[config.mk]
export PLATFORM = ihp-sg13g2
export DESIGN_NAME = ser_shift_master
export DESIGN_NICKNAME = d
export VERILOG_FILES = /design/src/rtl/ser_shift_master_pkg.sv /design/src/rtl/ser_clk_div.sv /design/src/rtl/ser_shift_master.sv
export SDC_FILE = /design/constraint.sdc
export NUM_CORES = 1
export LEC_CHECK = 0
export BUFFER_PORTS_ARGS = -buffer_cell sg13g2_buf_4
export CORE_MARGIN = 20
export CORE_UTILIZATION = 65
export DETAILED_ROUTE_END_ITERATION = 7
export PLACE_DENSITY_LB_ADDON = 0.05
export SETUP_SLACK_MARGIN = 0.1
export SLEW_MARGIN = 20
export SYNTH_ARGS = -nofsm -noshare
export SYNTH_HDL_FRONTEND = slang
export SYNTH_HIERARCHICAL = 1
export SYNTH_SLANG_ARGS = --single-unit
[constraint.sdc]
create_clock -name clk -period 5.34 [get_ports clk]
set_clock_uncertainty 0.15 [all_clocks]
set_input_delay 1.068 -clock clk [delete_from_list [all_inputs] [get_ports clk]]
set_output_delay 1.068 -clock clk [all_outputs]
set_load 0.02 [all_outputs]
[src/rtl/ser_shift_master_pkg.sv]
// Shared constants for the serial shift master: config word layout,
// state encodings, target codes and eCPU opcode selector bits.
package ser_shift_master_pkg;

  // Config word field offsets (word is loaded from tos by wr_cfg)
  localparam int CFG_DIV  = 0;   // [7:0]   half-period divider
  localparam int CFG_NB   = 8;   // [12:8]  bit count minus one
  localparam int CFG_MODE = 13;  // [13]    0 = chip select, 1 = latch enable
  localparam int CFG_TGT  = 14;  // [15:14] target select for the pin mux
  localparam int NB_W     = 5;

  // Target codes, shared with the ctrl-register pin mux
  localparam logic [1:0] CTRL_SER_ATTN = 2'd0;
  localparam logic [1:0] CTRL_SER_GPS  = 2'd1;

  // eCPU opcode selector bits for the serial engine
  localparam int SET_SER_CFG  = 0;
  localparam int SET_SER_DATA = 1;
  localparam int GET_SER_RX   = 2;
  localparam int GET_SER_STAT = 3;

  typedef enum logic [2:0] {
    ST_IDLE  = 3'd0,
    ST_SETUP = 3'd1,
    ST_HIGH  = 3'd2,
    ST_LOW   = 3'd3,
    ST_END   = 3'd4
  } state_t;

  typedef enum logic {
    MODE_CS = 1'b0,
    MODE_LE = 1'b1
  } mode_t;

endpackage

[src/rtl/ser_clk_div.sv]
// Half-period down-counter: reload on phase entry, tick while at zero.
module ser_clk_div #(
  parameter int DIV_W = 8
) (
  input  logic             clk,
  input  logic             rst_n,
  input  logic             load,
  input  logic [DIV_W-1:0] div,
  output logic             tick
);

  logic [DIV_W-1:0] cnt;

  // Count down from the reload value and park at zero.
  // NOTE: sequential state uses non-blocking assignments so every register
  // updates from the pre-edge values, independent of statement order.
  always_ff @(posedge clk or negedge rst_n) begin
    if (!rst_n) begin
      cnt <= '0;
    end else if (load) begin
      cnt <= div;
    end else if (cnt != '0) begin
      cnt <= cnt - 1'b1;
    end
  end

  assign tick = (cnt == '0);

endmodule

[src/rtl/ser_shift_master.sv]
// Master end of the 3-wire serial links (attenuator DAC, GPS config port).
// Shifts MSB first on sdo, samples sdi on sclk rising edges.
module ser_shift_master
  import ser_shift_master_pkg::*;
#(
  parameter int MAX_BITS = 32,
  parameter int DIV_W    = 8
) (
  input  logic                clk,
  input  logic                rst_n,
  input  logic                wr_cfg,
  input  logic                wr_data,
  input  logic [31:0]         tos,
  input  logic                sdi,
  output logic                sclk,
  output logic                sdo,
  output logic                le_csn,
  output logic [1:0]          tgt,
  output logic                busy,
  output logic                done,
  output logic                ovr,
  output logic [MAX_BITS-1:0] rx_data
);

  localparam int BC_W = $clog2(MAX_BITS + 1);

  state_t              state;
  logic [DIV_W-1:0]    div_q;
  logic [NB_W-1:0]     nb_q;
  mode_t               mode_q;
  logic [MAX_BITS-1:0] sh;
  logic [BC_W-1:0]     bits_left;

  logic                cfg_we;
  logic                start;
  logic                ph_load;
  logic                tick;
  logic [DIV_W-1:0]    eff_div;
  logic [NB_W-1:0]     eff_nb;
  logic                eff_mode;
  logic [MAX_BITS-1:0] ld_word;

  // Config writes land only in IDLE; a simultaneous start sees the new config.
  // NOTE: every always_comb output gets a default first so no latch is inferred.
  always_comb begin
    cfg_we   = wr_cfg && (state == ST_IDLE);
    start    = wr_data && (state == ST_IDLE);
    eff_div  = div_q;
    eff_nb   = nb_q;
    eff_mode = mode_q;
    if (cfg_we) begin
      eff_div  = tos[CFG_DIV +: DIV_W];
      eff_nb   = tos[CFG_NB +: NB_W];
      eff_mode = tos[CFG_MODE];
    end
    // Left-justify so bit NB leaves first; higher tos bits fall off the top.
    ld_word = MAX_BITS'(tos) << (MAX_BITS - 1 - int'(eff_nb));
    ph_load = start || ((state != ST_IDLE) && tick);
  end

  ser_clk_div #(.DIV_W(DIV_W)) u_div (
    .clk   (clk),
    .rst_n (rst_n),
    .load  (ph_load),
    .div   (start ? eff_div : div_q),
    .tick  (tick)
  );

  // Transfer sequencer with registered link outputs and status.
  always_ff @(posedge clk or negedge rst_n) begin
    if (!rst_n) begin
      state     <= ST_IDLE;
      div_q     <= '0;
      nb_q      <= '0;
      mode_q    <= MODE_CS;
      tgt       <= '0;
      sh        <= '0;
      bits_left <= '0;
      sclk      <= 1'b0;
      sdo       <= 1'b0;
      le_csn    <= 1'b1;
      busy      <= 1'b0;
      done      <= 1'b0;
      ovr       <= 1'b0;
      rx_data   <= '0;
    end else begin
      done <= 1'b0;

      if (cfg_we) begin
        div_q  <= tos[CFG_DIV +: DIV_W];
        nb_q   <= tos[CFG_NB +: NB_W];
        mode_q <= mode_t'(tos[CFG_MODE]);
        tgt    <= tos[CFG_TGT +: 2];
        ovr    <= 1'b0;
      end

      if (wr_data && (state != ST_IDLE)) begin
        ovr <= 1'b1;
      end

      unique case (state)
        ST_IDLE: begin
          if (cfg_we) begin
            le_csn <= ~tos[CFG_MODE];
          end
          if (start) begin
            sh        <= ld_word;
            sdo       <= ld_word[MAX_BITS-1];
            rx_data   <= '0;
            bits_left <= BC_W'(eff_nb) + BC_W'(1);
            busy      <= 1'b1;
            sclk      <= 1'b0;
            if (!eff_mode) begin
              le_csn <= 1'b0;
            end
            state <= ST_SETUP;
          end
        end
        ST_SETUP: begin
          if (tick) begin
            sclk    <= 1'b1;
            rx_data <= {rx_data[MAX_BITS-2:0], sdi};
            state   <= ST_HIGH;
          end
        end
        ST_HIGH: begin
          if (tick) begin
            sclk      <= 1'b0;
            sh        <= sh << 1;
            sdo       <= sh[MAX_BITS-2];
            bits_left <= bits_left - BC_W'(1);
            state     <= ST_LOW;
          end
        end
        ST_LOW: begin
          if (tick) begin
            if (bits_left == '0) begin
              le_csn <= 1'b1;
              sdo    <= 1'b0;
              state  <= ST_END;
            end else begin
              sclk    <= 1'b1;
              rx_data <= {rx_data[MAX_BITS-2:0], sdi};
              state   <= ST_HIGH;
            end
          end
        end
        ST_END: begin
          if (tick) begin
            busy  <= 1'b0;
            done  <= 1'b1;
            state <= ST_IDLE;
            if (mode_q == MODE_LE) begin
              le_csn <= 1'b0;
            end
          end
        end
        default: state <= ST_IDLE;
      endcase
    end
  end

endmodule

==> insert_results.sql, run 1 <==
INSERT INTO impl_metrics (metric_group, metric, value, unit) VALUES
('finish', 'fill_count', '861', ''),
('power_and_ir_drop', 'vdd_drop_max', '3160', 'uV'),
('drt', 'detailroute.via_count', '7019', ''),
('grt', 'grt_first_pass_wirelength', '46.5', 'mm'),
('drt', 'drc_errors', '0', ''),
('placed_design', 'io_buffer_count', '76', ''),
('drt', 'vias_per_cell', '7.33', ''),
('placed_design', 'place_congestion', '0.527', ''),
('cts', 'ctsLongestPathBuffers', '2', ''),
('drt', 'avgRoutedWirePerCell', '30.6', 'um'),
('worst_setup_path', 'worst-endpoint-arrival', '3180', 'ps'),
('synthesis', 'yosysSeqAreaShare', '37.3', '%'),
('finish', 'most-common-layout-cells', '109 x sg13g2_buf_1, 102 x sg13g2_dfrbpq_1, 76 x sg13g2_buf_4, 63 x sg13g2_nand2_1, 62 x sg13g2_o21ai_1', ''),
('floorplanning', 'initial_utilization', '67.0', '%'),
('cts', 'cts_post_setup_buffers_inserted', '0', ''),
('synthesis', 'post_synth_inst_count', '841', ''),
('floorplanning', 'n_tap_cell', '0', ''),
('grt', 'overflow', '0', ''),
('worst_setup_path', 'ws_path_type', 'in2reg', ''),
('min_path', 'worst_hold_path.num_cells', '2', ''),
('drt', 'route.metal4.wl', '1.81', 'mm'),
('cts', 'number_of_instances_resized_during_post_cts_repair', '0', ''),
('drt', 'route.metal3.wl', '13.1', 'mm'),
('timing', 'final_hold_viol_count', '0', ''),
('floorplanning', 'die_outline_area', '33700', 'um2'),
('timing', 'finalCriticalPeriod', '3160', 'ps'),
('placed_design', 'dp.final_hpwl', '23.1', 'mm'),
('timing', 'timing_max_transition_violations_final', '0', ''),
('drt', 'drtAntennaViolNets', '0', ''),
('synthesis', 'postSynthNetCount', '878', ''),
('power_and_ir_drop', 'power_per_cell_area', '121', 'nW/um2'),
('worst_setup_path', 'worstRegToRegCells', '12', ''),
('drt', 'detail_route.iter0.violations', '718', ''),
('timing', 'relSlewSlack', '82.3', '%'),
('timing', 'setup_total_negative_slack', '0', 'ps'),
('worst_setup_path', 'critPathLaunchType', 'input port', ''),
('cts', 'cts_max_level', '4', ''),
('grt', 'via_count_of_the_first_global_routing_pass', '7000', ''),
('synthesis', 'synth_top_cell_by_area', 'sg13g2_dfrbpq_1', ''),
('worst_setup_path', 'crit_fanout', '8', ''),
('drt', 'totalWireLength', '29.3', 'mm'),
('floorplanning', 'chipHeight', '184', 'um'),
('power_and_ir_drop', 'totalPowerFinal', '0.00184', 'W'),
('synthesis', 'synth_seq_cells', '102', ''),
('run_status', 'violations_in_the_final_reports', 'fanout limit', ''),
('worst_setup_path', 'critical_path.reg2reg.endpoint', 'sh[29]$_DFFE_PN0P_', ''),
('finish', 'diodes', '0', ''),
('run_status', 'run_status', 'finished, violations left', ''),
('finish', 'mostFrequentLayoutCell', 'sg13g2_buf_1', ''),
('cts', 'ctsRootBufferMaster', 'sg13g2_buf_8', ''),
('timing', 'hold_ws', '133', 'ps'),
('cts', 'path_clk_slew', '30', 'ps'),
('cts', 'tritoncts', 'built', ''),
('cts', 'clkSinkCount', '102', ''),
('timing', 'max_slew.worst_pin.slew', '444', 'ps'),
('finish', 'fin_nets', '987', ''),
('timing', 'post-route-period-util', '59.1', '%'),
('worst_setup_path', 'reg2reg_from', 'state[2]$_DFFE_PN0P_', ''),
('worst_setup_path', 'ff2ff_setup_slack', '2800', 'ps'),
('synthesis', 'dominantRegCellSynth', 'sg13g2_dfrbpq_1', ''),
('floorplanning', 'rows', '37', ''),
('floorplanning', 'io_pins', '77', ''),
('cts', 'tritoncts_buffers', '17', ''),
('synthesis', 'synth.top_cells.by_area', 'sg13g2_dfrbpq_1 37%, sg13g2_mux4_1 8.5%, sg13g2_mux2_1 5.3%', ''),
('grt', 'grt_start_max_net_pins', '17', ''),
('finish', 'drive_above_1_share', '10.8', '%'),
('min_path', 'whs_endpoint', 'sh[9]$_DFFE_PN0P_', ''),
('grt', 'antenna_found_initial', '0', ''),
('floorplanning', 'die_boundary_width', '184', 'um'),
('finish', 'synthToLayoutAreaGrowth', '13.2', '%'),
('timing', 'fanout_violations', '1', '');
==> cell type report <==
| class | instances | area [um2] | share of cell area [%] |
|---|---|---|---|
| Inverter | 37 | 220 | 1.45 |
| Timing Repair Buffer | 185 | 1890 | 12.5 |
| Clock inverter | 10 | 54.4 | 0.359 |
| Multi-Input combinational cell | 607 | 7270 | 47.9 |
| Sequential cell | 102 | 5000 | 32.9 |
| Clock buffer | 17 | 749 | 4.94 |
==> flip-flops by register name (all words and copies together), names as in the netlist, 2 cells and up <==
name / cells
bits_left: 6
div_q: 8
nb_q: 5
rx_data: 32
sh: 31
state: 3
tgt: 2
u_div/cnt: 8
==> per-stage QoR <==
step | setup slack (ps) | cell area (um2) | instances | util, %
floorplan | 2790 | 13400 | 841 | -
global placement | 2030 | 14400 | 931 | 71.9
detailed placement | 1930 | 14400 | 931 | 71.9
CTS | 2250 | 15200 | 958 | 75.9
global route | 2110 | 15200 | 958 | 75.9
finish | 2180 | 15200 | 958 | 75.9
==> synth_stat cells, drive strengths merged, types with 23 or more instances <==
cell	n
mux4	30
mux2	39
a21oi	39
nand2b	34
inv	37
o21ai	62
dfrbpq	102
nor2b	40
and4	23
nor3	30
a22oi	53
buf	95
nand2	65
nor2	28
a21o	47
==> critical path: stages <==
cell	delay, ps
sg13g2_buf_4	70
sg13g2_nor2b_1	220
sg13g2_buf_1	230
sg13g2_buf_1	160
sg13g2_buf_1	140
sg13g2_buf_1	180
sg13g2_buf_1	180
sg13g2_and4_1	210
sg13g2_or3_1	130
sg13g2_mux4_1	250
sg13g2_nand2b_1	100
sg13g2_nand4_1	120
sg13g2_o21ai_1	110
==> cell families after synthesis <==
| kind of cell | count (synthesis) | synth area share (%) |
|---|---|---|
| xor gates and xnor gates | 4 | 0.433 |
| buffers and inverters | 132 | 8.55 |
| AOI/OAI and AO/OA | 223 | 18.0 |
| and+or+nand+nor | 311 | 22.0 |
| muxes | 69 | 13.8 |
| DFF | 102 | 37.3 |
==> worst max path at each step <==
stage          startpoint                 end
2_1_floorplan      wr_cfg  sh[27]$_DFFE_PN0P_
3_3_place_gp       wr_cfg  sh[28]$_DFFE_PN0P_
3_5_place_dp       wr_cfg  sh[29]$_DFFE_PN0P_
4_1_cts            wr_cfg  sh[29]$_DFFE_PN0P_
5_1_grt            wr_cfg  sh[27]$_DFFE_PN0P_
6_report           wr_cfg  sh[29]$_DFFE_PN0P_
==> layer usage <==
layer / up-vias / part of all wire, % / GRT usage [%]
Metal5: - / 0.23 / 0
Metal4: 12 / 6.2 / 0.456
Metal2: 3314 / 49 / 29.6
Metal3: 295 / 45 / 18.2
Metal1: 3398 / - / -
==> power breakdown <==
group	total (W)	switching, W	internal (W)
clock	0.000688	0.000234	0.000454
combinational	0.000112	0.0000612	0.0000509
sequential	0.00104	0.00000443	0.00103
total	0.00184	0.000299	0.00154
No activity file was read; power rests on OpenSTA's default activity.
==> run 2: changes to the inputs <==
--- a/config.mk
+++ b/config.mk
@@ -7,7 +7,7 @@
 export LEC_CHECK = 0
 export BUFFER_PORTS_ARGS = -buffer_cell sg13g2_buf_4
 export CORE_MARGIN = 20
-export CORE_UTILIZATION = 65
+export CORE_UTILIZATION = 61
 export DETAILED_ROUTE_END_ITERATION = 7
 export PLACE_DENSITY_LB_ADDON = 0.05
 export SETUP_SLACK_MARGIN = 0.1
==> constraint.sdc (replaced) <==
create_clock -name clk -period 3.2 [get_ports clk]
set_clock_uncertainty 0.15 [all_clocks]
set_input_delay 0.64 -clock clk [delete_from_list [all_inputs] [get_ports clk]]
set_output_delay 0.64 -clock clk [all_outputs]
set_load 0.02 [all_outputs]
==> insert_results.sql, run 2 (synthesis results as in run 1) <==
INSERT INTO impl_metrics (metric_group, metric, value, unit) VALUES
('drt', 'totalWireLength', '28.8', 'mm'),
('run_status', 'violations_in_the_final_reports', 'fanout limit', ''),
('placed_design', 'dpl-instance-area', '14400', 'um2'),
('finish', 'diodes', '0', ''),
('worst_setup_path', 'path_cells', 'buf_4 -> nor2b_1 -> buf_1 -> buf_1 -> buf_1 -> buf_1 -> a22oi_1 -> nand3b_1 -> mux2_1 -> mux4_1 -> a221oi_1 -> a22oi_1', ''),
('worst_setup_path', 'timing.critical_path.buf_inv', '5', ''),
('finish', 'fill_count', '974', ''),
('floorplanning', 'io_pins', '77', ''),
('cts', 'cts_max_level', '4', ''),
('finish', 'synthToLayoutAreaGrowth', '13.2', '%'),
('grt', 'grt_first_pass_wirelength', '45.3', 'mm'),
('run_status', 'run_status', 'finished, violations left', ''),
('power_and_ir_drop', 'power_leakage', '482', 'nW'),
('run', 'cap_viol_max_count', '0', ''),
('power_and_ir_drop', 'power_per_cell_area', '200', 'nW/um2'),
('min_path', 'worst_hold_path.num_cells', '2', ''),
('power_and_ir_drop', 'totalPowerFinal', '0.00304', 'W'),
('finish', 'most-common-layout-cells', '106 x sg13g2_buf_1, 102 x sg13g2_dfrbpq_1, 76 x sg13g2_buf_4, 63 x sg13g2_nand2_1, 62 x sg13g2_o21ai_1', ''),
('worst_setup_path', 'worstRegToRegCells', '11', ''),
('finish', 'fin_nets', '987', ''),
('worst_setup_path', 'critPathLaunchType', 'input port', ''),
('floorplanning', 'die_boundary_width', '188', 'um'),
('cts', 'ctsRootBufferMaster', 'sg13g2_buf_8', ''),
('timing', 'timing_max_transition_violations_final', '0', ''),
('drt', 'detailroute.via_count', '6931', ''),
('drt', 'metal2_length', '14.6', 'mm'),
('worst_setup_path', 'cp_top_family', 'buffers and inverters', ''),
('cts', 'clkSinkCount', '102', ''),
('drt', 'route.metal4.wl', '1.33', 'mm'),
('grt', 'via_count_of_the_first_global_routing_pass', '6897', ''),
('grt', 'groute.usage.overall', '10.7', '%'),
('power_and_ir_drop', 'vdd_drop_max', '4240', 'uV'),
('timing', 'post-route-period-util', '80.1', '%'),
('timing', 'final_hold_viol_count', '0', ''),
('worst_setup_path', 'worst_path_max_delay_cell', 'sg13g2_nor2b_1', ''),
('worst_setup_path', 'worst-endpoint-arrival', '2590', 'ps'),
('drt', 'avgRoutedWirePerCell', '30.0', 'um'),
('floorplanning', 'n_tap_cell', '0', ''),
('worst_setup_path', 'ws_path_type', 'in2reg', ''),
('placed_design', 'dp.final_hpwl', '22.9', 'mm'),
('worst_setup_path', 'crit_required', '3230', 'ps'),
('grt', 'grt_start_max_net_pins', '17', ''),
('placed_design', 'io_buffer_count', '76', ''),
('cts', 'clk-insertion-delay-late', '300', 'ps'),
('worst_setup_path', 'max_stage_delay', '250', 'ps'),
('grt', 'antenna_found_initial', '0', ''),
('finish', 'final_area', '15200', 'um2'),
('drt', 'route.metal3.wl', '12.8', 'mm'),
('cts', 'tritoncts_buffers', '17', ''),
('drt', 'drtAntennaViolNets', '0', ''),
('timing', 'worst_slack', '635', 'ps'),
('timing', 'finalCriticalPeriod', '2560', 'ps'),
('cts', 'cts_post_setup_buffers_inserted', '0', ''),
('floorplanning', 'initial_utilization', '63.1', '%'),
('timing', 'setup_total_negative_slack', '0', 'ps'),
('cts', 'ctsLongestPathBuffers', '2', ''),
('finish', 'largest_reg_flops', '32', ''),
('cts', 'tritoncts', 'built', ''),
('finish', 'drive_above_1_share', '11.1', '%'),
('floorplanning', 'rows', '38', ''),
('drt', 'vias_per_cell', '7.23', ''),
('worst_setup_path', 'crit_path_frequent_cell', 'sg13g2_buf_1', ''),
('placed_design', 'place_congestion', '0.553', ''),
('drt', 'drc_errors', '0', ''),
('cts', 'hold_buffers', '0', ''),
('floorplanning', 'chipHeight', '188', 'um'),
('cts', 'path_clk_slew', '30', 'ps'),
('finish', 'top_register', 'rx_data', ''),
('timing', 'setup_viol', '0', ''),
('worst_setup_path', 'worstSetupPathDepth', '12', ''),
('floorplanning', 'coreArea', '21200', 'um2'),
('timing', 'fmax', '390', 'MHz'),
('worst_setup_path', 'crit_fanout', '8', ''),
('timing', 'fanout_violations', '1', ''),
('finish', 'mostFrequentLayoutCell', 'sg13g2_buf_1', ''),
('drt', 'detail_route.iter0.violations', '582', ''),
('floorplanning', 'die_outline_area', '35400', 'um2'),
('worst_setup_path', 'critical_path.endpoint_type', 'flip-flop', ''),
('min_path', 'min-delay-path-class', 'reg2reg', ''),
('cts', 'number_of_instances_resized_during_post_cts_repair', '0', ''),
('finish', 'post-route-util', '71.5', '%'),
('placed_design', 'placement.setup.worst_slack', '377', 'ps'),
('timing', 'grt_setup_unrepaired', 'no', ''),
('drt', 'drt_first_pass_iters', '5', ''),
('finish', 'largest_registers', 'rx_data x32, sh x31', ''),
('grt', 'overflow', '0', ''),
('timing', 'max_slew.worst_pin.slew', '411', 'ps'),
('timing', 'relSlewSlack', '83.6', '%');
-- run 2: worst paths after layout --
kind / startpoint / endpoint / slack [ps]
max in group asynchronous: rst_n / sh[11]$_DFFE_PN0P_ / 1730
worst min register to register: bits_left[4]$_DFFE_PN0P_ / bits_left[4]$_DFFE_PN0P_ / 130
worst max register to register: state[2]$_DFFE_PN0P_ / sh[27]$_DFFE_PN0P_ / 810
worst min-delay path: bits_left[4]$_DFFE_PN0P_ / bits_left[4]$_DFFE_PN0P_ / 130
min in group asynchronous: rst_n / rx_data[6]$_DFFE_PN0P_ / 400
worst max-delay path: wr_cfg / sh[27]$_DFFE_PN0P_ / 640
-- run 2: cell type report --
type / instances / area (um2) / share of cell area (%)
inverters: 37 / 220 / 1.45
clock inverters: 10 / 54.4 / 0.358
multi-input cells: 607 / 7270 / 47.8
clock buffers: 17 / 749 / 4.93
flip-flops and latches: 102 / 5000 / 32.9
repair buffers: 185 / 1900 / 12.5
-- run 2: worst reg2reg max path: cells and delay by family (launching register included) --
family / cells / stage delay, ps
AOI/OAI and AO/OA: 3 / 320
muxes: 2 / 340
and+or+nand+nor: 2 / 420
DFF: 1 / 240
buffers and inverters: 4 / 800
-- run 2: metrics by stage --
step | std cells | hold slack [ps]
after floorplan | 841 | 112
after global placement | 931 | 124
after detailed placement | 931 | 131
after CTS | 958 | 140
after global routing | 958 | 151
final | 958 | 134
-- run 2: layer usage --
layer | track usage (%) | part of all wire [%]
Metal5 | 0 | 0
Metal4 | 0.0752 | 4.6
Metal3 | 17.1 | 45
Metal2 | 26.8 | 51
-- run 2: report_power, final --
part           switching, W  internal [W]  total (W)
combinational     0.0000998     0.0000850   0.000185
clock              0.000371      0.000758    0.00113
sequential       0.00000756       0.00172    0.00173
